This run uses the IHP SG13G2 PDK with a modified .lib file. The gates' delay, capacitance and power values were changed, so the results differ from those of the original IHP SG13G2. The other PDK files (.lef, .gds, wire RC) are unchanged.

### config.mk
export PLATFORM = ihp-sg13g2
export DESIGN_NAME = key_debouncer
export DESIGN_NICKNAME = d
export VERILOG_FILES = /design/src/rtl/key_debouncer.sv
export SDC_FILE = /design/constraint.sdc
export NUM_CORES = 1
export LEC_CHECK = 0
export BUFFER_PORTS_ARGS = -buffer_cell sg13g2_buf_2
export CAP_MARGIN = 20
export CORE_MARGIN = 22
export CORE_UTILIZATION = 50
export CTS_CLUSTER_DIAMETER = 50
export DETAILED_ROUTE_END_ITERATION = 8
export LIB_FILES = /design/modified/sg13g2_stdcell_typ_1p20V_25C.lib
export PLACE_DENSITY = 0.73
export SLEW_MARGIN = 0
export SYNTH_ARGS = -nofsm -noshare
export SYNTH_HDL_FRONTEND = slang
export SYNTH_SLANG_ARGS = --single-unit
### constraint.sdc
create_clock -name CLOCK_50 -period 1.4 [get_ports CLOCK_50]
set_input_delay 0.14 -clock CLOCK_50 [delete_from_list [all_inputs] [get_ports CLOCK_50]]
set_output_delay 0.14 -clock CLOCK_50 [all_outputs]
set_load 0.02 [all_outputs]
### src/rtl/key_debouncer.sv
// key_debouncer: per-channel two-flop synchronizer, debounce counter and press/release pulses.
// Define KEY_DEBOUNCER_AUTOREPEAT_EN to add held-key auto-repeat pulses on key_press.
module key_debouncer #(
  parameter int N_KEYS          = 4,
  parameter int DEBOUNCE_CYCLES = 50000,
  parameter bit ACTIVE_LOW      = 1'b1,
  parameter int REPEAT_DELAY    = 25000000,
  parameter int REPEAT_PERIOD   = 5000000
) (
  input  logic              CLOCK_50,
  input  logic              RST_N,
  input  logic [N_KEYS-1:0] key_raw,
  output logic [N_KEYS-1:0] key_level,
  output logic [N_KEYS-1:0] key_press,
  output logic [N_KEYS-1:0] key_release
);

  localparam int              CW         = $clog2(DEBOUNCE_CYCLES + 1);
  localparam logic [CW-1:0]   C_TERM     = CW'(DEBOUNCE_CYCLES - 1);
  localparam logic [N_KEYS-1:0] C_RAW_IDLE = ACTIVE_LOW ? {N_KEYS{1'b1}} : {N_KEYS{1'b0}};

  if (DEBOUNCE_CYCLES < 2 || DEBOUNCE_CYCLES > (1 << 20) ||
      REPEAT_DELAY < 2 || REPEAT_PERIOD < 2) begin : g_param_check
    $error("key_debouncer: parameter out of legal range");
  end

  logic [N_KEYS-1:0] r_sync1;
  logic [N_KEYS-1:0] r_sync2;
  logic [N_KEYS-1:0] r_level;
  logic [N_KEYS-1:0] r_press;
  logic [N_KEYS-1:0] r_release;
  logic [N_KEYS-1:0] w_pressed;
  logic [N_KEYS-1:0] w_accept;
  logic [N_KEYS-1:0] w_rpt;
  logic [CW-1:0]     r_cnt [N_KEYS];

  // Synchronizer resets to the raw "released" level so no phantom press after reset.
  always_ff @(posedge CLOCK_50 or negedge RST_N) begin
    if (!RST_N) begin
      r_sync1 <= C_RAW_IDLE;
      r_sync2 <= C_RAW_IDLE;
    end else begin
      r_sync1 <= key_raw;
      r_sync2 <= r_sync1;
    end
  end

  assign w_pressed = ACTIVE_LOW ? ~r_sync2 : r_sync2;

  always_comb begin
    w_accept = '0;
    for (int i = 0; i < N_KEYS; i++) begin
      w_accept[i] = (w_pressed[i] != r_level[i]) && (r_cnt[i] == C_TERM);
    end
  end

  always_ff @(posedge CLOCK_50 or negedge RST_N) begin
    if (!RST_N) begin
      for (int i = 0; i < N_KEYS; i++) begin
        r_cnt[i] <= '0;
      end
    end else begin
      for (int i = 0; i < N_KEYS; i++) begin
        if ((w_pressed[i] == r_level[i]) || w_accept[i]) begin
          r_cnt[i] <= '0;
        end else begin
          r_cnt[i] <= r_cnt[i] + CW'(1);
        end
      end
    end
  end

  always_ff @(posedge CLOCK_50 or negedge RST_N) begin
    if (!RST_N) begin
      r_level   <= '0;
      r_press   <= '0;
      r_release <= '0;
    end else begin
      r_level   <= r_level ^ w_accept;
      r_press   <= (w_accept & ~r_level) | w_rpt;
      r_release <= w_accept & r_level;
    end
  end

`ifdef KEY_DEBOUNCER_AUTOREPEAT_EN
  localparam int            HW          = $clog2((REPEAT_DELAY > REPEAT_PERIOD ?
                                                  REPEAT_DELAY : REPEAT_PERIOD) + 1);
  localparam logic [HW-1:0] C_DELAY_LD  = HW'(REPEAT_DELAY - 1);
  localparam logic [HW-1:0] C_PERIOD_LD = HW'(REPEAT_PERIOD - 1);

  logic [HW-1:0] r_hold [N_KEYS];

  // A releasing edge never repeats; the hold timer is only meaningful while level is high.
  always_comb begin
    w_rpt = '0;
    for (int i = 0; i < N_KEYS; i++) begin
      w_rpt[i] = r_level[i] && !w_accept[i] && (r_hold[i] == '0);
    end
  end

  always_ff @(posedge CLOCK_50 or negedge RST_N) begin
    if (!RST_N) begin
      for (int i = 0; i < N_KEYS; i++) begin
        r_hold[i] <= '0;
      end
    end else begin
      for (int i = 0; i < N_KEYS; i++) begin
        if (w_accept[i]) begin
          r_hold[i] <= r_level[i] ? '0 : C_DELAY_LD;
        end else if (r_level[i] && (r_hold[i] == '0)) begin
          r_hold[i] <= C_PERIOD_LD;
        end else if (r_level[i]) begin
          r_hold[i] <= r_hold[i] - HW'(1);
        end
      end
    end
  end
`else
  assign w_rpt = '0;
`endif

  assign key_level   = r_level;
  assign key_press   = r_press;
  assign key_release = r_release;

endmodule

### ihp-sg13g2_excerpts/config.mk
# Excerpt of ihp-sg13g2/config.mk
# A value set with ?= is a default, which the design's own settings replace.
export DONT_USE_CELLS += \
sg13g2_lgcp_1 \
sg13g2_sighold \
sg13g2_slgcp_1 \
sg13g2_dfrbp_2
export CORE_MARGIN ?= 17.5
export PLACE_DENSITY ?= 0.65
export MIN_ROUTING_LAYER    ?= Metal2
export MAX_ROUTING_LAYER    ?= Metal5
### ihp-sg13g2_excerpts/tech.lef
# Excerpt of ihp-sg13g2/lef/sg13g2_tech.lef
LAYER Metal2
  TYPE ROUTING ;
  DIRECTION VERTICAL ;
  PITCH 0.48 ;
  WIDTH 0.20 ;
END Metal2
LAYER Metal3
  TYPE ROUTING ;
  DIRECTION HORIZONTAL ;
  PITCH 0.42 ;
  WIDTH 0.20 ;
END Metal3
LAYER Metal4
  TYPE ROUTING ;
  DIRECTION VERTICAL ;
  PITCH 0.48 ;
  WIDTH 0.20 ;
END Metal4
LAYER Metal5
  TYPE ROUTING ;
  DIRECTION HORIZONTAL ;
  PITCH 0.42 ;
  WIDTH 0.20 ;
END Metal5
# Excerpt of ihp-sg13g2/lef/sg13g2_stdcell.lef
SITE CoreSite
  CLASS CORE ;
  SIZE 0.48 BY 3.78 ;
END CoreSite
### ihp-sg13g2_excerpts/setRC.tcl
# Excerpt of ihp-sg13g2/setRC.tcl
# kohm/um and pF/um, for estimates until the routed wires are extracted.
set_layer_rc -layer Metal2 -resistance 2.53519E-03 -capacitance 1.69121E-04
set_layer_rc -layer Metal3 -resistance 1.54329E-03 -capacitance 1.82832E-04
set_layer_rc -layer Metal4 -resistance 6.31424E-04 -capacitance 1.66454E-04
set_layer_rc -layer Metal5 -resistance 6.84051E-04 -capacitance 8.57431E-05
set_wire_rc -signal -resistance 2.07259E-03 -capacitance 1.73072E-04
set_wire_rc -clock -resistance 2.48603E-03 -capacitance 1.44812E-04
### ihp-sg13g2_excerpts/modified/cells.lib
/* Modified .lib (not the original IHP SG13G2 values) */
/* An excerpt, not the whole library; the values are the modified ones that the flow read. It holds,
   for a selection of cell families, the type with the most instances after synthesis (run 1). It
   also covers part of the worst setup path after layout (run 1). Delay tables are given for some
   arcs of that path, cut to the rows and columns near its slews and loads. Of an arc's conditions,
   only those that set its delay on the path are kept. Further tables are examples, with their first
   few index points only. Other cells, attributes and tables are omitted. */
/* /design/modified/sg13g2_stdcell_typ_1p20V_25C.lib (modified) */
library (sg13g2_stdcell_typ_1p20V_25C) {
  delay_model : table_lookup;
  capacitive_load_unit (1,pf);
  leakage_power_unit : "1pW";
  time_unit : "1ns";
  voltage_unit : "1V";
  input_threshold_pct_fall : 50;
  input_threshold_pct_rise : 50;
  nom_voltage : 1.2;
  output_threshold_pct_fall : 50;
  output_threshold_pct_rise : 50;
  slew_lower_threshold_pct_fall : 20;
  slew_lower_threshold_pct_rise : 20;
  slew_upper_threshold_pct_fall : 80;
  slew_upper_threshold_pct_rise : 80;
  power_lut_template (POWER_7x7ds1) {
    variable_1 : input_transition_time;
    variable_2 : total_output_net_capacitance;
  }
  lu_table_template (TIMING_DELAY_7x7ds1) {
    variable_1 : input_net_transition;
    variable_2 : total_output_net_capacitance;
  }
  power_lut_template (passive_POWER_7x1ds1) {
    variable_1 : input_transition_time;
  }
  cell (sg13g2_a21o_1) {
    area : 12.7008;
    cell_leakage_power : 174.126;
    pin (X) {
      direction : "output";
      function : "((A1*A2)+B1)";
      timing () {
        related_pin : "A1";
        timing_sense : positive_unate;
        timing_type : combinational;
        cell_rise (TIMING_DELAY_7x7ds1) {
          index_1 ("0.0186, 0.0966");
          index_2 ("0.001, 0.0234, 0.039");
          values ( \
            "0.0953071, 0.178723, 0.230658", \
            "0.137639, 0.221202, 0.273112" \
          );
        }
      }
    }
    pin (A1) {
      direction : "input";
      capacitance : 0.00214689;
    }
    pin (A2) {
      direction : "input";
      capacitance : 0.0022178;
    }
    pin (B1) {
      direction : "input";
      capacitance : 0.00207899;
    }
  }
  cell (sg13g2_and2_1) {
    area : 9.072;
    cell_leakage_power : 121.097;
    pin (X) {
      direction : "output";
      function : "(A*B)";
      timing () {
        related_pin : "A";
        timing_sense : positive_unate;
        timing_type : combinational;
        cell_rise (TIMING_DELAY_7x7ds1) {
          index_1 ("0.0186, 0.0966, 0.174");
          index_2 ("0.001, 0.0234");
          values ( \
            "0.0735902, 0.149941", \
            "0.109321, 0.186752", \
            "0.132768, 0.211116" \
          );
        }
      }
    }
    pin (A) {
      direction : "input";
      capacitance : 0.00292394;
    }
    pin (B) {
      direction : "input";
      capacitance : 0.00291654;
    }
  }
  cell (sg13g2_buf_1) {
    area : 7.2576;
    cell_leakage_power : 79.4282;
    pin (X) {
      direction : "output";
      function : "A";
    }
    pin (A) {
      direction : "input";
      capacitance : 0.00228602;
    }
  }
  cell (sg13g2_buf_2) {
    area : 9.072;
    pin (X) {
      direction : "output";
      function : "A";
      timing () {
        related_pin : "A";
        timing_sense : positive_unate;
        timing_type : combinational;
        cell_fall (TIMING_DELAY_7x7ds1) {
          index_1 ("0.174, 0.3294");
          index_2 ("0.001, 0.0468");
          values ( \
            "0.115123, 0.176612", \
            "0.147092, 0.213101" \
          );
        }
      }
    }
    pin (A) {
      direction : "input";
      capacitance : 0.00264545;
    }
  }
  cell (sg13g2_dfrbpq_1) {
    area : 48.9888;
    cell_leakage_power : 495.201;
    pin (Q) {
      direction : "output";
      function : "IQ";
      timing () {
        related_pin : "CLK";
        timing_sense : non_unate;
        timing_type : rising_edge;
        cell_rise (TIMING_DELAY_7x7ds1) {
          index_1 ("0.0186, 0.0966, 0.174");
          index_2 ("0.001, 0.0234");
          values ( \
            "0.189138, 0.268083", \
            "0.234598, 0.314239", \
            "0.265658, 0.345152" \
          );
        }
      }
    }
    pin (CLK) {
      direction : "input";
      capacitance : 0.00240962;
      internal_power () {
        rise_power (passive_POWER_7x1ds1) {
          index_1 ("0.0186, 0.0966, 0.174");
          values ( \
            "0.0183377, 0.0176964, 0.0177403" \
          );
        }
      }
    }
    pin (D) {
      direction : "input";
      capacitance : 0.00123507;
    }
    pin (RESET_B) {
      direction : "input";
      capacitance : 0.00442539;
    }
    ff (IQ,IQN) {
      clear : "RESET_B'";
      clocked_on : "CLK";
      next_state : "D";
    }
  }
  cell (sg13g2_inv_1) {
    area : 5.4432;
    cell_leakage_power : 64.2633;
    pin (Y) {
      direction : "output";
      function : "!(A)";
      timing () {
        related_pin : "A";
        timing_sense : negative_unate;
        timing_type : combinational;
        cell_rise (TIMING_DELAY_7x7ds1) {
          index_1 ("0.0186, 0.0966");
          index_2 ("0.001, 0.0234");
          values ( \
            "0.01748, 0.0721624", \
            "0.0338584, 0.108272" \
          );
        }
      }
    }
    pin (A) {
      direction : "input";
      capacitance : 0.00220794;
    }
  }
  cell (sg13g2_mux2_1) {
    area : 18.144;
    cell_leakage_power : 285.753;
    pin (X) {
      direction : "output";
      function : "(!S*A0)+(S*A1)";
      timing () {
        related_pin : "A0";
        timing_sense : positive_unate;
        timing_type : combinational;
        cell_rise (TIMING_DELAY_7x7ds1) {
          index_1 ("0.0186, 0.0966, 0.174");
          index_2 ("0.001, 0.0234");
          values ( \
            "0.0707639, 0.134018", \
            "0.102573, 0.166126", \
            "0.12422, 0.188572" \
          );
        }
      }
    }
    pin (A0) {
      direction : "input";
      capacitance : 0.00230786;
    }
    pin (A1) {
      direction : "input";
      capacitance : 0.00239423;
    }
    pin (S) {
      direction : "input";
      capacitance : 0.00419176;
    }
  }
  cell (sg13g2_nand4_1) {
    area : 10.8864;
    cell_leakage_power : 110.802;
    pin (Y) {
      direction : "output";
      function : "!(A*B*C*D)";
      timing () {
        related_pin : "A";
        timing_sense : negative_unate;
        timing_type : combinational;
        cell_fall (TIMING_DELAY_7x7ds1) {
          index_1 ("0.0186, 0.0966, 0.174");
          index_2 ("0.001, 0.0234");
          values ( \
            "0.0885704, 0.366125", \
            "0.12909, 0.417727", \
            "0.15764, 0.469255" \
          );
        }
      }
    }
    pin (A) {
      direction : "input";
      capacitance : 0.00235424;
    }
    pin (B) {
      direction : "input";
      capacitance : 0.00246848;
    }
    pin (C) {
      direction : "input";
      capacitance : 0.00248384;
    }
    pin (D) {
      direction : "input";
      capacitance : 0.00245946;
    }
  }
  cell (sg13g2_nor2_1) {
    area : 7.2576;
    cell_leakage_power : 114.434;
    pin (Y) {
      direction : "output";
      function : "!(A+B)";
      internal_power () {
        related_pin : "B";
        rise_power (POWER_7x7ds1) {
          index_1 ("0.0186, 0.0966, 0.174");
          index_2 ("0.001, 0.0234, 0.039");
          values ( \
            "0.00236173, 0.00280347, 0.00280612", \
            "0.00227354, 0.00253567, 0.00257322", \
            "0.00243646, 0.00251228, 0.00253241" \
          );
        }
      }
    }
    pin (A) {
      direction : "input";
      capacitance : 0.00246295;
    }
    pin (B) {
      direction : "input";
      capacitance : 0.00236444;
    }
  }
  cell (sg13g2_nor4_2) {
    area : 21.7728;
    pin (Y) {
      direction : "output";
      function : "!(A+B+C+D)";
      timing () {
        related_pin : "A";
        timing_sense : negative_unate;
        timing_type : combinational;
        cell_rise (TIMING_DELAY_7x7ds1) {
          index_1 ("0.0186, 0.0966");
          index_2 ("0.001, 0.0468, 0.078");
          values ( \
            "0.143453, 0.498087, 0.735937", \
            "0.176291, 0.531635, 0.770339" \
          );
        }
      }
    }
    pin (A) {
      direction : "input";
      capacitance : 0.00466469;
    }
    pin (B) {
      direction : "input";
      capacitance : 0.0046309;
    }
    pin (C) {
      direction : "input";
      capacitance : 0.00459437;
    }
    pin (D) {
      direction : "input";
      capacitance : 0.00448252;
    }
  }
  cell (sg13g2_o21ai_1) {
    area : 9.072;
    cell_leakage_power : 116.509;
    pin (Y) {
      direction : "output";
      function : "!((A1+A2)*B1)";
      timing () {
        related_pin : "A1";
        timing_sense : negative_unate;
        timing_type : combinational;
        cell_rise (TIMING_DELAY_7x7ds1) {
          index_1 ("0.0186, 0.0966, 0.174");
          index_2 ("0.001, 0.0234");
          values ( \
            "0.0661731, 0.221391", \
            "0.0943948, 0.253472", \
            "0.112745, 0.280927" \
          );
        }
      }
    }
    pin (A1) {
      direction : "input";
      capacitance : 0.00370871;
    }
    pin (A2) {
      direction : "input";
      capacitance : 0.00367466;
    }
    pin (B1) {
      direction : "input";
      capacitance : 0.00353059;
    }
  }
  cell (sg13g2_or2_1) {
    area : 9.072;
    cell_leakage_power : 119.491;
    pin (X) {
      direction : "output";
      function : "(A+B)";
      timing () {
        related_pin : "A";
        timing_sense : positive_unate;
        timing_type : combinational;
        cell_rise (TIMING_DELAY_7x7ds1) {
          index_1 ("0.0186, 0.0966");
          index_2 ("0.001, 0.0234, 0.039");
          values ( \
            "0.0845501, 0.183511, 0.248661", \
            "0.140296, 0.240042, 0.305271" \
          );
        }
      }
    }
    pin (A) {
      direction : "input";
      capacitance : 0.00219719;
    }
    pin (B) {
      direction : "input";
      capacitance : 0.00204444;
    }
  }
  cell (sg13g2_xnor2_1) {
    area : 14.5152;
    cell_leakage_power : 144.128;
    pin (Y) {
      direction : "output";
      function : "!(A^B)";
      timing () {
        related_pin : "A";
        timing_sense : positive_unate;
        timing_type : combinational;
        when : "B";
        cell_rise (TIMING_DELAY_7x7ds1) {
          index_1 ("0.174, 0.3294");
          index_2 ("0.001, 0.0234");
          values ( \
            "0.203921, 0.318142", \
            "0.253855, 0.371684" \
          );
        }
      }
      internal_power () {
        related_pin : "B";
        rise_power (POWER_7x7ds1) {
          index_1 ("0.0186, 0.0966");
          index_2 ("0.001, 0.0234, 0.039");
          values ( \
            "0.00994333, 0.009902, 0.00967641", \
            "0.00952184, 0.0097189, 0.00967101" \
          );
        }
      }
    }
    pin (A) {
      direction : "input";
      capacitance : 0.00539692;
    }
    pin (B) {
      direction : "input";
      capacitance : 0.00488478;
    }
  }
}
# results with the modified .lib
Word-level counts from Yosys, hierarchy flattened

Cells that the tools add are included.

Register bits: 84
Latch bits: 0
Memory bits (writable): 0
ROM bits: 0
Output and inout bits: 12
Logic and storage cells: 42
Memories: 0

Add/sub/neg operators: 4
$mul: 0
Div/mod/pow operators: 0
$lt $le $gt $ge: 0
Equal/unequal tests: 12
Shifts and indexed selects: 0
Multiplexer cells: 4
Bitwise logic cells: 5
Reductions and logical operators: 8

Operator list:

| kind                                          | count |
|---|---|
| adder 16 x 1 -> 16 bit, second input constant | 4 |
| == test 16 bit, second input constant         | 4 |
| two-way mux 16 bit                            | 4 |
| bitwise AND 4 bit                             | 2 |
| inverter 4 bit                                | 2 |
| == test 1 bit                                 | 4 |
| logical AND 1 bit                             | 4 |
| logical OR 1 bit                              | 4 |
| != test 1 bit                                 | 4 |
| XOR 4 bit                                     | 1 |

Logic depth before layout (Yosys ltp)

Gate-level depths: netlist (run 1).

Word-level depth: 5
Mapped depth: 7
Mapped depth without buffers: 4

Worst setup path before layout (run 1)

Ideal clock, no wire load.

Kind: register to register
Start point: reg r_cnt[24] (netlist name)
End point: reg r_cnt[28] (netlist name)
Setup time: 0.153 ns
Arrival time: 1.193 ns
Data required time: 1.247 ns
Slack: 0.054 ns
Cell stages (with the launch flop): 6
Path buffers: 1
Cells stage by stage: dfrbpq_1 > nand4_1 > or4_1 > o21ai_1 > buf_8 > nor2_2

Cells in the longest elaborated chain, start to end: 4
Elaborated cells between the ends (all ways): 5

RTL lines:

| item                                                                           | RTL line | text |
|---|---|---|
| start: declaration                                                             | 35       | `logic [CW-1:0] r_cnt [N_KEYS];` |
| start signal: indexed assignment                                               | 67       | `r_cnt[i] <= r_cnt[i] + CW'(1);` |
| parallel branches: the longest is 3 deep, another holds adder 16 x 1 -> 16 bit | -        |  |
| two-way mux 16 bit (*)                                                         | 64       | `if ((w_pressed[i] == r_level[i]) \|\| w_accept[i]) begin` |

Every way passes the cells marked *.

Final worst setup path (run 1)

Start point: reg r_cnt[18] (netlist name)
End point: reg r_cnt[30] (netlist name)

Same word-level chain as after synthesis.

Use of the excerpt's cells after synthesis (run 1)

Cells by type:

| cell                          | count | area of all instances (µm²) |
|---|---|---|
| dfrbpq_1                      | 84    | 4,115.1 |
| nor2_1                        | 59    | 428.2 |
| xnor2_1                       | 44    | 638.7 |
| inv_1                         | 26    | 141.5 |
| nand4_1                       | 20    | 217.7 |
| and2_1                        | 6     | 54.4 |
| a21o_1                        | 5     | 63.5 |
| or2_1                         | 5     | 45.4 |
| buf_1                         | 5     | 36.3 |
| mux2_1                        | 4     | 72.6 |
| buf_2                         | 4     | 36.3 |
| o21ai_1                       | 3     | 27.2 |
| nor4_2                        | 2     | 43.5 |
| types not in the excerpt (12) | 114   | 1,192.1 |
| all cells                     | 381   | 7,112.4 |

Cell delays on the worst setup path of the routed design (run 1)

Loads are pin plus wire capacitance. Wire resistance can move a delay away from a plain table lookup.

Kind: register to register
Clock arrival at the launching flip-flop: 0.3181 ns

Arc by arc:

| cell     | timing arc | edges      | input wire delay (ns) | slew at the input (ns) | fanout | load capacitance (pF) | cell delay (ns) | output arrival (ns) |
|---|---|---|---|---|---|---|---|---|
| dfrbpq_1 | CLK->Q     | rise->rise | 0.0000                | 0.0300                 | 4      | 0.0183                | 0.2565          | 0.5746 |
| nand4_1  | A->Y       | rise->fall | 0.0003                | 0.0990                 | 1      | 0.0075                | 0.2141          | 0.7890 |
| buf_2    | A->X       | fall->fall | 0.0001                | 0.1907                 | 6      | 0.0270                | 0.1535          | 0.9426 |
| buf_1    | A->X       | fall->fall | 0.0002                | 0.0545                 | 1      | 0.0092                | 0.0837          | 1.0265 |
| nor4_2   | A->Y       | fall->rise | 0.0002                | 0.0361                 | 1      | 0.0098                | 0.2189          | 1.2455 |
| xnor2_1  | A->Y       | rise->rise | 0.0001                | 0.2104                 | 1      | 0.0052                | 0.2374          | 1.4831 |
| nor2_2   | B->Y       | rise->fall | 0.0000                | 0.1511                 | 1      | 0.0038                | 0.0685          | 1.5516 |

Arrival time: 1.5516 ns
Data required time: 1.5744 ns
Slack: 0.0228 ns

# results with the modified .lib
==> impl_results.md, run 1 <==
- Number of diodes: 0
- N_taps: 0
- ANT nets after route: 0
- Worst path bufs/invs: 2
- DRT Wirelength: 10.54 mm
- TritonCTS Buffers: 17
- CTS max path bufs: 2
- Hold Crit Class: input pin to asynchronous set/reset pin
- CP peak stage delay: 0.26 ns
- I/O Buffers: 17
- Pint: 0.007151 W
- Avg Vias per Cell: 5.986
- Wl on Metal2: 6.110 mm
- Die width: 163.3 um
- Switching share of power: 0.08639
- NetSw: just under 0.0007 W
- First-pass GRT wire length: 16.83 mm
- # fillers: 697
- Critical-path top delay cell: dfrbpq_1
- Sequential share of the synthesized area: 0.5786
- R2R depth: 6
- Synth area leaders: dfrbpq_1 58%, xnor2_1 9.0%, nor2_1 6.0%
- Sequential Power Share: 0.699
- CTS root buf: buf_4
- GR Util All Layers: 0.05507
- Maximum fanout along the worst path: 6
- WL/cell: 21.55 um
- Critical path class: flop to flop
- Share of cells above drive strength 1: 0.1963
- Mapped cell area: 7112 sq um
- Initial DRC count: approximately 140
- CP top delay family: simple AND/OR/NAND/NOR gates
- Worst VDD drop: 12.44 mV
- Hold slack: 0.1788 ns
- Fin crit share: 0.9837
- Final Instance Area: 8417 sq um
- Nets: 485
- Overflow left after global routing: 0
- Rel. slew slack: 0.8772
- Initial core utilization: 0.5099
- Crit-path cells: nand4_1, buf_2, buf_1, nor4_2, xnor2_1, nor2_2
- DP HPWL: 7.257 mm
- Worst reg2reg path endpoint: r_cnt[30]$_DFF_PN0_
- Placed inst area: 7559 sq um
- Logic pwr share: 0.017
- R2R Path Start: r_cnt[18]$_DFF_PN0_
- Core area: between 10000 and 15000 sq um
- # setup viols final: 0
- Power density cells: between 900 and 1000 nW/um^2
- DR pass1 iterations: 4
- Startpoint types: flop
- Synthesized Nets: between 300 and 400
- Metal3 WL post-DR: 4.246 mm
- Max Cap Violations: 0
- Seq cells post-synth: 84
- Yosys top cell by area: dfrbpq_1
- RSZ-0062 raised after global routing: yes
- Layout Utilization: 0.6034
- Crit path required time: 1.57 ns
- Avg Inst Size Synth: roughly 19 sq um
- Post-synth top area share: 0.5786
- Flop-to-flop setup slack: 0.02 ns
- Fin crit period: 1.377 ns
- Largest net degree at the start of global routing: 17
- Worst-Margin Slew: between 0.3 and 0.4 ns
- Worst skew pair latency: 0.32 ns
- Metal4 WL: 183 um
- Fmax: roughly 0.73 GHz
- Critical Path AT: 1.55 ns
- Endpoints failing hold: 0
- H-tree levels: 4
- Die height: about 160 um
- Clk network pwr share: 0.284
- Netlist cell types: 25
- CTS clock-pin slew for the worst setup and hold paths: 0.03 ns
- Clock skew: 0.003628 ns
- DRC: 0
- TritonCTS clock tree: built
- Gate Count Post-Synth: 381
- Gpl congestion: 0.4793
- Synthesis-to-finish area growth: 18.34%
- Failing checks: fanout limit
- # rows: 31
- Syn. warnings: 1
- CTS Sinks: 84
- Endpoint class of the critical path: flop
- Initial antenna violation count: 0
- Slew Limit Fails: 0
- Boundary Pins: 18
- Lkg Pwr: 305.2 nW
- Pwr Total: between 0.007 and 0.008 W
- Status: finished, violations left
- Die area: about 27000 sq um
- Max-fanout violation count: 1
- Vias in the first global route: 2924
- Via Count: 2927
- Critical Path Stages: 6
synthesized netlist by cell type, drive strengths merged:
library cell	number
a21oi	4
nor3	16
nor4	21
and3	2
nand2b	4
mux2	4
inv	26
or4	2
and4	4
and2	6
buf	10
or2	5
nand3	16
dfrbpq	84
nand2	20
xor2	16
xnor2	44
nor2	69
o21ai	3
a21o	5
nand4	20
power by group through the flow:
stage	logic [W]	registers, W	clock network [W]
4_1_cts	0.000133	0.00546	0.00226
3_3_place_gp	0.000117	0.00551	0
5_1_grt	0.000145	0.00547	0.00235
2_1_floorplan	0.0000480	0.00552	0
3_5_place_dp	0.000121	0.00552	0
6_report	0.000132	0.00547	0.00223
final cells by class:
cell class | count | area, sq um | share of cell area
clock buffer | 29 | 500.8 | 0.05950
sequential | 84 | 4128 | 0.4904
inverter | 26 | 141.5 | 0.01681
multi-input combinational | 261 | 2908 | 0.3455
timing repair buffer | 89 | 738.5 | 0.08773
sequential cells by signal, indices dropped and copies added (netlist names):
signal       cells
key_press        4
key_release      4
r_cnt           64
key_level        4
r_sync1          4
r_sync2          4
metal layers:
metal   GRT usage  vias to the layer above  share of wire
Metal2     0.1497                     1331           0.58
Metal5          0                        -              0
Metal4          0                        0          0.017
Metal3    0.07927                       44           0.40
Metal1          -                     1552              -
cell families after synthesis:
logic type,after synthesis,synth area share
XOR/XNOR,60,0.1224
multiplexers,4,0.01020
flip-flops,84,0.5786
buffers and inverters,36,0.03342
AND/OR/NAND/NOR,185,0.2375
AO/OA/AOI/OAI,12,0.01786
how the worst max path moves through the flow:
stage | startpoint | end | slack [ns]
2_1_floorplan | r_cnt[24]$_DFF_PN0_ | r_cnt[28]$_DFF_PN0_ | 0.05
3_5_place_dp | r_cnt[48]$_DFF_PN0_ | r_cnt[62]$_DFF_PN0_ | -0.03
3_3_place_gp | r_cnt[35]$_DFF_PN0_ | r_cnt[45]$_DFF_PN0_ | -0.005
4_1_cts | r_cnt[52]$_DFF_PN0_ | r_cnt[63]$_DFF_PN0_ | -0.01
6_report | r_cnt[18]$_DFF_PN0_ | r_cnt[30]$_DFF_PN0_ | 0.02
5_1_grt | r_cnt[18]$_DFF_PN0_ | r_cnt[30]$_DFF_PN0_ | -0.06
placed cells by master, fill, tap and decap left out, types with 5 or more instances in the layout:
| cell type | netlist | routed |
|---|---|---|
| buf_2 | 4 | 43 |
| and2_1 | 6 | 6 |
| dfrbpq_2 | 0 | 7 |
| buf_8 | 1 | 16 |
| nand3_1 | 16 | 16 |
| nand2_1 | 20 | 17 |
| a21o_1 | 5 | 5 |
| nor2_2 | 10 | 10 |
| buf_1 | 5 | 54 |
| inv_1 | 26 | 26 |
| nor4_1 | 19 | 9 |
| nor2_1 | 59 | 59 |
| nor4_2 | 2 | 12 |
| xor2_1 | 16 | 16 |
| or2_1 | 5 | 5 |
| xnor2_1 | 44 | 44 |
| nor3_1 | 16 | 12 |
| nand4_1 | 20 | 20 |
| dfrbpq_1 | 84 | 77 |
stage by stage:
stage	std cells	TNS, ns	setup WS [ns]
after floorplan	381	0	0.05447
after global placement	440	-0.004527	-0.004527
after detailed placement	440	-0.07711	-0.02880
after CTS	473	-0.02497	-0.01322
after global routing	489	-0.2492	-0.05836
final	489	0	0.02281
what timing repair did:
action / 4_1_cts / 5_1_grt
pin swaps: 2 / 19
setup endpoints to repair: 7 / 54
hold buffers: 4 / 0
setup buffers: 0 / 16
gates resized for setup: 1 / 28
hold endpoints to repair: 4 / 0
(Power assumes the default switching activity.)
==> run 2, diff against run 1 <==
--- a/config.mk
+++ b/config.mk
@@ -7,12 +7,14 @@
 export LEC_CHECK = 0
 export BUFFER_PORTS_ARGS = -buffer_cell sg13g2_buf_2
 export CAP_MARGIN = 20
+export CELL_PAD_IN_SITES_DETAIL_PLACEMENT = 1
+export CELL_PAD_IN_SITES_GLOBAL_PLACEMENT = 1
 export CORE_MARGIN = 22
-export CORE_UTILIZATION = 50
+export CORE_UTILIZATION = 45
 export CTS_CLUSTER_DIAMETER = 50
 export DETAILED_ROUTE_END_ITERATION = 8
 export LIB_FILES = /design/modified/sg13g2_stdcell_typ_1p20V_25C.lib
-export PLACE_DENSITY = 0.73
+export PLACE_DENSITY = 0.78
 export SLEW_MARGIN = 0
 export SYNTH_ARGS = -nofsm -noshare
 export SYNTH_HDL_FRONTEND = slang
# results with the modified .lib
==> run 2 against run 1 <==
Compared with the run above: non-clock buffer count rose by 16; the flow finishes with violations (fanout limit, setup timing); utilization fell by 4.7 points; die area rose by 8.1%; largest power group unchanged.
==> impl_results.md, run 2 (synthesis gave the netlist of run 1 again) <==
- Boundary Pins: 18 (unchanged)
- Layout Utilization: 0.5560 (was 0.6034)
- Worst skew pair latency: 0.32 ns (about the same)
- Power density cells: 906.5 nW/um^2 (was 929.9 nW/um^2)
- Endpoints failing hold: 0 (unchanged)
- Worst-Margin Slew: 0.2580 ns (was 0.3080 ns)
- RSZ-0062 raised after global routing: yes (unchanged)
- H-tree levels: 4 (unchanged)
- Via Count: 2981 (was 2927)
- Nets: 501 (was 485)
- DRC: 0 (unchanged)
- ANT nets after route: 0 (unchanged)
- Setup WS post-layout: -0.001241 ns (was 0.02281 ns)
- Die width: 169.7 um (was 163.3 um)
- DP HPWL: 8.398 mm (was 7.257 mm)
- Commonest non-fill, non-tap cell in the layout: dfrbpq_1 (unchanged)
- Final Instance Area: 8689 sq um (was 8417 sq um)
- Fin crit period: 1.401 ns (was 1.377 ns)
- Most flops, register: r_cnt (unchanged)
- Initial DRC count: 82 (was 141)
- Pwr Total: 0.007877 W (was 0.007827 W)
- Core area: 15630 sq um (was 13950 sq um)
- Clock skew: 0.004300 ns (was 0.003628 ns)
- Crit path required time: 1.57 ns (about the same)
- Vias in the first global route: 3179 (was 2924)
- Hold Crit Class: input pin to asynchronous set/reset pin (unchanged)
- Endpoint class of the critical path: flop (unchanged)
- TritonCTS clock tree: built (unchanged)
- Placed inst area: 7644 sq um (was 7559 sq um)
- TritonCTS Buffers: 17 (unchanged)
- Max FFs per register: 64 (unchanged)
- Critical Path AT: 1.57 ns (was 1.55 ns)
- Synthesis-to-finish area growth: 22.17% (was 18.34%)
- Most frequent cells in the layout: 72 x dfrbpq_1, 62 x buf_1, 56 x nor2_1, 45 x buf_2, 44 x xnor2_1 (was 77 x dfrbpq_1, 59 x nor2_1, 54 x buf_1, 44 x xnor2_1, 43 x buf_2)
- Maximum fanout along the worst path: 4 (was 6)
- Number of diodes: 0 (unchanged)
- Initial core utilization: 0.4551 (was 0.5099)
- Largest net degree at the start of global routing: 17 (unchanged)
- Die height: 169.7 um (was 163.3 um)
- WL/cell: 24.37 um (was 21.55 um)
- Fmax: 0.7137 GHz (was 0.7261 GHz)
- CTS max path bufs: 2 (unchanged)
- Overflow left after global routing: 0 (unchanged)
- N_taps: 0 (unchanged)
- Die area: 28800 sq um (was 26660 sq um)
- Failing checks: fanout limit, setup timing (was fanout limit)
- Rel. slew slack: 0.8971 (was 0.8772)
- # fillers: 988 (was 697)
- DRT Wirelength: 12.31 mm (was 10.54 mm)
- Initial antenna violation count: 0 (unchanged)
- Worst slack at placement: -0.1387 ns (was -0.02880 ns)
- # setup viols final: 1 (was 0)
- # rows: 33 (was 31)
- Gpl congestion: 0.4917 (was 0.4793)
- Fin crit share: 1.001 (was 0.9837)
- Critical path class: flop to flop (unchanged)
- CTS root buf: buf_4 (unchanged)
- First-pass GRT wire length: 19.50 mm (was 16.83 mm)
- Startpoint types: flop (unchanged)
- Slew Limit Fails: 0 (unchanged)
- Share of cells above drive strength 1: 0.2277 (was 0.1963)
- DR pass1 iterations: 4 (unchanged)
- CTS clock-pin slew for the worst setup and hold paths: 0.03 ns (about the same)
- Status: finished, violations left (unchanged)
- Avg Vias per Cell: 5.903 (was 5.986)
- GR Util All Layers: 0.05860 (was 0.05507)
- CTS Sinks: 84 (unchanged)
- Max Cap Violations: 0 (unchanged)
- I/O Buffers: 17 (unchanged)
- Worst VDD drop: 8.696 mV (was 12.44 mV)
- Lkg Pwr: 337.8 nW (was 305.2 nW)
- Max-fanout violation count: 1 (unchanged)
==> run 2: cell types whose count changed in the layout (fill, tap and decap cells not counted), moves of 2 or more <==
cell | before | now
buf_8 | 16 | 18
dfrbpq_2 | 7 | 12
buf_4 | 1 | 4
nor4_1 | 9 | 4
nor4_2 | 12 | 17
buf_1 | 54 | 62
nor3_2 | 4 | 2
nor3_1 | 12 | 14
dfrbpq_1 | 77 | 72
nor2_2 | 10 | 13
buf_2 | 43 | 45
nor2_1 | 59 | 56
==> run 2: worst paths after layout <==
| path | from | slack, ns | cells past startpoint | to |
|---|---|---|---|---|
| max in group asynchronous | RST_N | 0.92 | 3 | r_cnt[36]$_DFF_PN0_ |
| hold / removal | RST_N | 0.05 | 1 | r_cnt[24]$_DFF_PN0_ |
| setup / recovery | r_cnt[25]$_DFF_PN0_ | -0.001 | 7 | r_cnt[29]$_DFF_PN0_ |
| min in group CLOCK_50 | r_sync1[1]$_DFF_PN1_ | 0.24 | 0 | r_sync2[1]$_DFF_PN1_ |
| hold reg to reg | r_sync1[1]$_DFF_PN1_ | 0.24 | 0 | r_sync2[1]$_DFF_PN1_ |
| setup reg to reg | r_cnt[25]$_DFF_PN0_ | -0.001 | 7 | r_cnt[29]$_DFF_PN0_ |
==> run 2: critical path, cell delays in order (launching register included) <==
cell,delay [ns]
dfrbpq_1,0.22
nand4_1,0.24
or4_1,0.34
o21ai_1,0.13
buf_2,0.14
buf_8,0.08
buf_16,0.06
nor2_2,0.04
==> run 2: cell type report <==
class | instances | area [sq um] | share of cell area
inverter | 26 | 141.5 | 0.01629
timing repair buffer | 105 | 950.7 | 0.1094
multi-input combinational | 261 | 2959 | 0.3406
sequential | 84 | 4137 | 0.4761
clock buffer | 29 | 500.8 | 0.05763
==> run 2: routing by layer <==
layer	vias up	track usage	wire, um
Metal1	1584	-	-
Metal2	1375	0.1524	7229
Metal3	22	0.08888	4909
Metal4	0	0.0007911	169
Metal5	-	0	0
==> run 2: report_power, final <==
part           internal (W)  total [W]  switching, W
sequential          0.00545    0.00547     0.0000212
clock               0.00164    0.00225      0.000615
combinational     0.0000823   0.000153     0.0000706
==> run 2: timing repair <==
action                                 in CTS  in global routing
setup buffers                               4                 20
setup endpoints to repair                  26                 55
pin swaps                                   5                 34
endpoints found under the hold margin       4                  0
hold buffers                                4                  0
resized for setup                           2                 47
==> run 2: through the flow <==
stage / hold WS [ns] / TNS, ns / std cells
global route: 0.01236 / -1.552 / 505
CTS: 0.03198 / -0.01002 / 488
floorplan: 0.1948 / 0 / 381
finish: 0.04509 / -0.001241 / 505
global placement: 0.2257 / 0 / 451
detailed placement: 0.2264 / -0.6884 / 451
==> run 3, diff against run 2 <==
--- a/config.mk
+++ b/config.mk
@@ -5,12 +5,13 @@
 export SDC_FILE = /design/constraint.sdc
 export NUM_CORES = 1
 export LEC_CHECK = 0
+export ABC_AREA = 1
 export BUFFER_PORTS_ARGS = -buffer_cell sg13g2_buf_2
 export CAP_MARGIN = 20
 export CELL_PAD_IN_SITES_DETAIL_PLACEMENT = 1
 export CELL_PAD_IN_SITES_GLOBAL_PLACEMENT = 1
 export CORE_MARGIN = 22
-export CORE_UTILIZATION = 45
+export CORE_UTILIZATION = 44
 export CTS_CLUSTER_DIAMETER = 50
 export DETAILED_ROUTE_END_ITERATION = 8
 export LIB_FILES = /design/modified/sg13g2_stdcell_typ_1p20V_25C.lib
# results with the modified .lib
==> run 3 against run 2 <==
Compared with the run above: via count is 16% higher; routed wire length is 19% higher; setup slack worse by 0.48 ns; total power is 0.38% higher; global-route usage is 1.1 points higher; register-to-register slack worse by 0.48 ns; the flow still finishes with violations (fanout limit, setup timing).
==> impl_results.md, run 3 <==
- Initial antenna violation count: 0 (unchanged)
- DRC: 0 (unchanged)
- Die width: 167.9 um (was 169.7 um)
- TNS Setup: -8.549 ns (was -0.001241 ns)
- # rows: 32 (was 33)
- Non-filler cells, final: 609 (was 505)
- Critical path class: flop to flop (unchanged)
- Post-synth top area share: 0.6090 (was 0.5786)
- Die height: 167.9 um (was 169.7 um)
- Gpl congestion: 0.4816 (was 0.4917)
- Setup WS post-layout: -0.4763 ns (was -0.001241 ns)
- Top post-synthesis cells by count: 92 x nor2_1, 84 x dfrbpq_1, 74 x inv_1 (was 84 x dfrbpq_1, 59 x nor2_1, 44 x xnor2_1)
- Netlist cell types: 21 (was 25)
- Failing checks: fanout limit, setup timing (unchanged)
- RSZ-0062 raised after global routing: yes (unchanged)
- Boundary Pins: 18 (unchanged)
- Avg Vias per Cell: 5.677 (was 5.903)
- GR Util All Layers: 0.06921 (was 0.05860)
- DR pass1 iterations: 4 (unchanged)
- H-tree levels: 4 (unchanged)
- Clock skew: 0.009415 ns (was 0.004300 ns)
- Primary FF master, synth: dfrbpq_1 (unchanged)
- Die area: 28200 sq um (was 28800 sq um)
- Fmax: 0.5330 GHz (was 0.7137 GHz)
- CTS root buf: buf_4 (unchanged)
- Power density cells: 844.9 nW/um^2 (was 906.5 nW/um^2)
- Critical Path AT: 2.03 ns (was 1.57 ns)
- Max FFs per register: 64 (unchanged)
- CTS max path bufs: 2 (unchanged)
- Max Cap Violations: 0 (unchanged)
- Maximum fanout along the worst path: 4 (unchanged)
- Via Count: 3457 (was 2981)
- Status: finished, violations left (unchanged)
- Fin crit period: 1.876 ns (was 1.401 ns)
- Overflow left after global routing: 0 (unchanged)
- Worst-Margin Slew: 0.3301 ns (was 0.2580 ns)
- Commonest non-fill, non-tap cell in the layout: buf_1 (was dfrbpq_1)
- Sequential share of the synthesized area: 0.6090 (was 0.5786)
- Startpoint types: flop (unchanged)
- TritonCTS clock tree: built (unchanged)
- CTS clock-pin slew for the worst setup and hold paths: 0.03 ns (about the same)
- Initial core utilization: 0.4511 (was 0.4551)
- Synthesis-to-finish area growth: 38.51% (was 22.17%)
- I/O Buffers: 17 (unchanged)
- Synthesized Nets: 405 (was 387)
- CTS Sinks: 84 (unchanged)
- Rel. slew slack: 0.8684 (was 0.8971)
- Vias in the first global route: 3614 (was 3179)
- Worst VDD drop: 9.871 mV (was 8.696 mV)
- WL/cell: 24.15 um (was 24.37 um)
- Synth area leaders: dfrbpq_1 61%, nor2_1 9.9%, nor3_1 7.4% (was dfrbpq_1 58%, xnor2_1 9.0%, nor2_1 6.0%)
- Crit path required time: 1.56 ns (was 1.57 ns)
- Seq cells post-synth: 84 (unchanged)
- Yosys top cell by area: dfrbpq_1 (unchanged)
- Number of diodes: 0 (unchanged)
- Max-fanout violation count: 1 (unchanged)
- Mapped cell area: 6757 sq um (was 7112 sq um)
- Slew Limit Fails: 0 (unchanged)
- Gate Count Post-Synth: 399 (was 381)
- Pwr Total: 0.007907 W (was 0.007877 W)
- Hold Crit Class: input pin to asynchronous set/reset pin (unchanged)
- Placed cells: 521 (was 451)
- Endpoints failing hold: 0 (unchanged)
- Most frequent cells in the layout: 130 x buf_1, 72 x dfrbpq_1, 65 x nor2_1, 61 x inv_1, 52 x nor3_2 (was 72 x dfrbpq_1, 62 x buf_1, 56 x nor2_1, 45 x buf_2, 44 x xnor2_1)
- First-pass GRT wire length: 22.66 mm (was 19.50 mm)
- Count leader, synth: nor2_1 (was dfrbpq_1)
- Largest net degree at the start of global routing: 17 (unchanged)
- DRT Wirelength: 14.71 mm (was 12.31 mm)
- Lkg Pwr: 271.5 nW (was 337.8 nW)
- Core area: 14980 sq um (was 15630 sq um)
- Fin crit share: 1.340 (was 1.001)
- Nets: 605 (was 501)
- # fillers: 993 (was 988)
- Most flops, register: r_cnt (unchanged)
- # setup viols final: 50 (was 1)
- ANT nets after route: 0 (unchanged)
- TritonCTS Buffers: 17 (unchanged)
- Avg Inst Size Synth: 16.93 sq um (was 18.67 sq um)
- N_taps: 0 (unchanged)
- Endpoint class of the critical path: flop (unchanged)
- Share of cells above drive strength 1: 0.3399 (was 0.2277)
- DP HPWL: 8.850 mm (was 8.398 mm)
- Worst skew pair latency: 0.32 ns (about the same)
- Syn. warnings: 1 (unchanged)
- Initial DRC count: 150 (was 82)
-- run 3: cell count changes after synthesis, moves of 12 or more --
cell,change
inv_1,+48
xor2_1,-16
nor2_1,+33
nor3_1,+39
nand4_1,-15
o21ai_1,+12
xnor2_1,-39
nor4_1,-15
-- run 3: final cells by class --
cell class | instances | area [sq um] | area share
Multi-Input combinational cell | 237 | 2629 | 0.2809
Sequential cell | 84 | 4137 | 0.4420
Timing Repair Buffer | 185 | 1651 | 0.1764
Clock buffer | 29 | 500.8 | 0.05351
Inverter | 74 | 440.9 | 0.04711
-- run 3: what timing repair did --
action / CTS / global route
gates resized for setup: 53 / 74
endpoints found under the setup margin: 55 / 69
setup buffers: 88 / 33
hold endpoints to repair: 4 / 0
hold buffers: 4 / 0
pin swaps: 25 / 38
-- run 3: final timing paths --
check / start / endpoint / slack, ns / cells after the start
worst max-delay path: r_cnt[49]$_DFF_PN0_ / r_cnt[62]$_DFF_PN0_ / -0.48 / 10
worst min-delay path: RST_N / r_sync1[0]$_DFF_PN1_ / 0.04 / 1
worst max register to register: r_cnt[49]$_DFF_PN0_ / r_cnt[62]$_DFF_PN0_ / -0.48 / 10
max in group asynchronous: RST_N / r_cnt[37]$_DFF_PN0_ / 0.86 / 3
worst min register to register: r_sync1[0]$_DFF_PN1_ / r_sync2[0]$_DFF_PN1_ / 0.24 / 0
min in group CLOCK_50: r_sync1[0]$_DFF_PN1_ / r_sync2[0]$_DFF_PN1_ / 0.24 / 0
-- run 3: kinds of logic after synthesis --
kind of cell    count (synthesis)  share of synthesized area
compound gates                 21                    0.02981
buf+inv                        78                    0.06391
simple gates                  211                     0.2865
xor+xnor                        5                    0.01074
flops                          84                     0.6090
-- run 3: stage by stage --
| stage | hold slack, ns | setup slack [ns] | instance area [sq um] | utilization |
|---|---|---|---|---|
| CTS | 0.03376 | -0.3511 | 9085 | 0.6065 |
| global route | 0.02840 | -0.6573 | 9359 | 0.6248 |
| floorplan | 0.1948 | -0.3526 | 6868 | - |
| global placement | 0.2243 | -0.2994 | 7804 | 0.5210 |
| detailed placement | 0.2255 | -0.3586 | 7804 | 0.5210 |
| finish | 0.04483 | -0.4763 | 9359 | 0.6248 |
-- run 3: per-layer routing --
metal	wire length, um	vias up	global-route usage	part of all wire
Metal3	5245	76	0.08766	0.36
Metal5	0	-	0	0
Metal1	-	1763	-	-
Metal4	427	0	0.001605	0.029
Metal2	9033	1618	0.2018	0.61
-- run 3: critical path, stage by stage (launching register included) --
cell	delay [ns]
dfrbpq_2	0.23
nand2_2	0.10
nor4_2	0.21
nand3_1	0.17
buf_1	0.11
nor4_2	0.14
nand3_1	0.25
nor3_2	0.21
buf_2	0.13
nor2_2	0.04
nor3_2	0.11
-- run 3: report_power, final --
group	internal (W)	switching [W]
Clock	0.00164	0.000610
Combinational	0.000115	0.0000932
Sequential	0.00544	0.0000115
Total	0.00719	0.000714
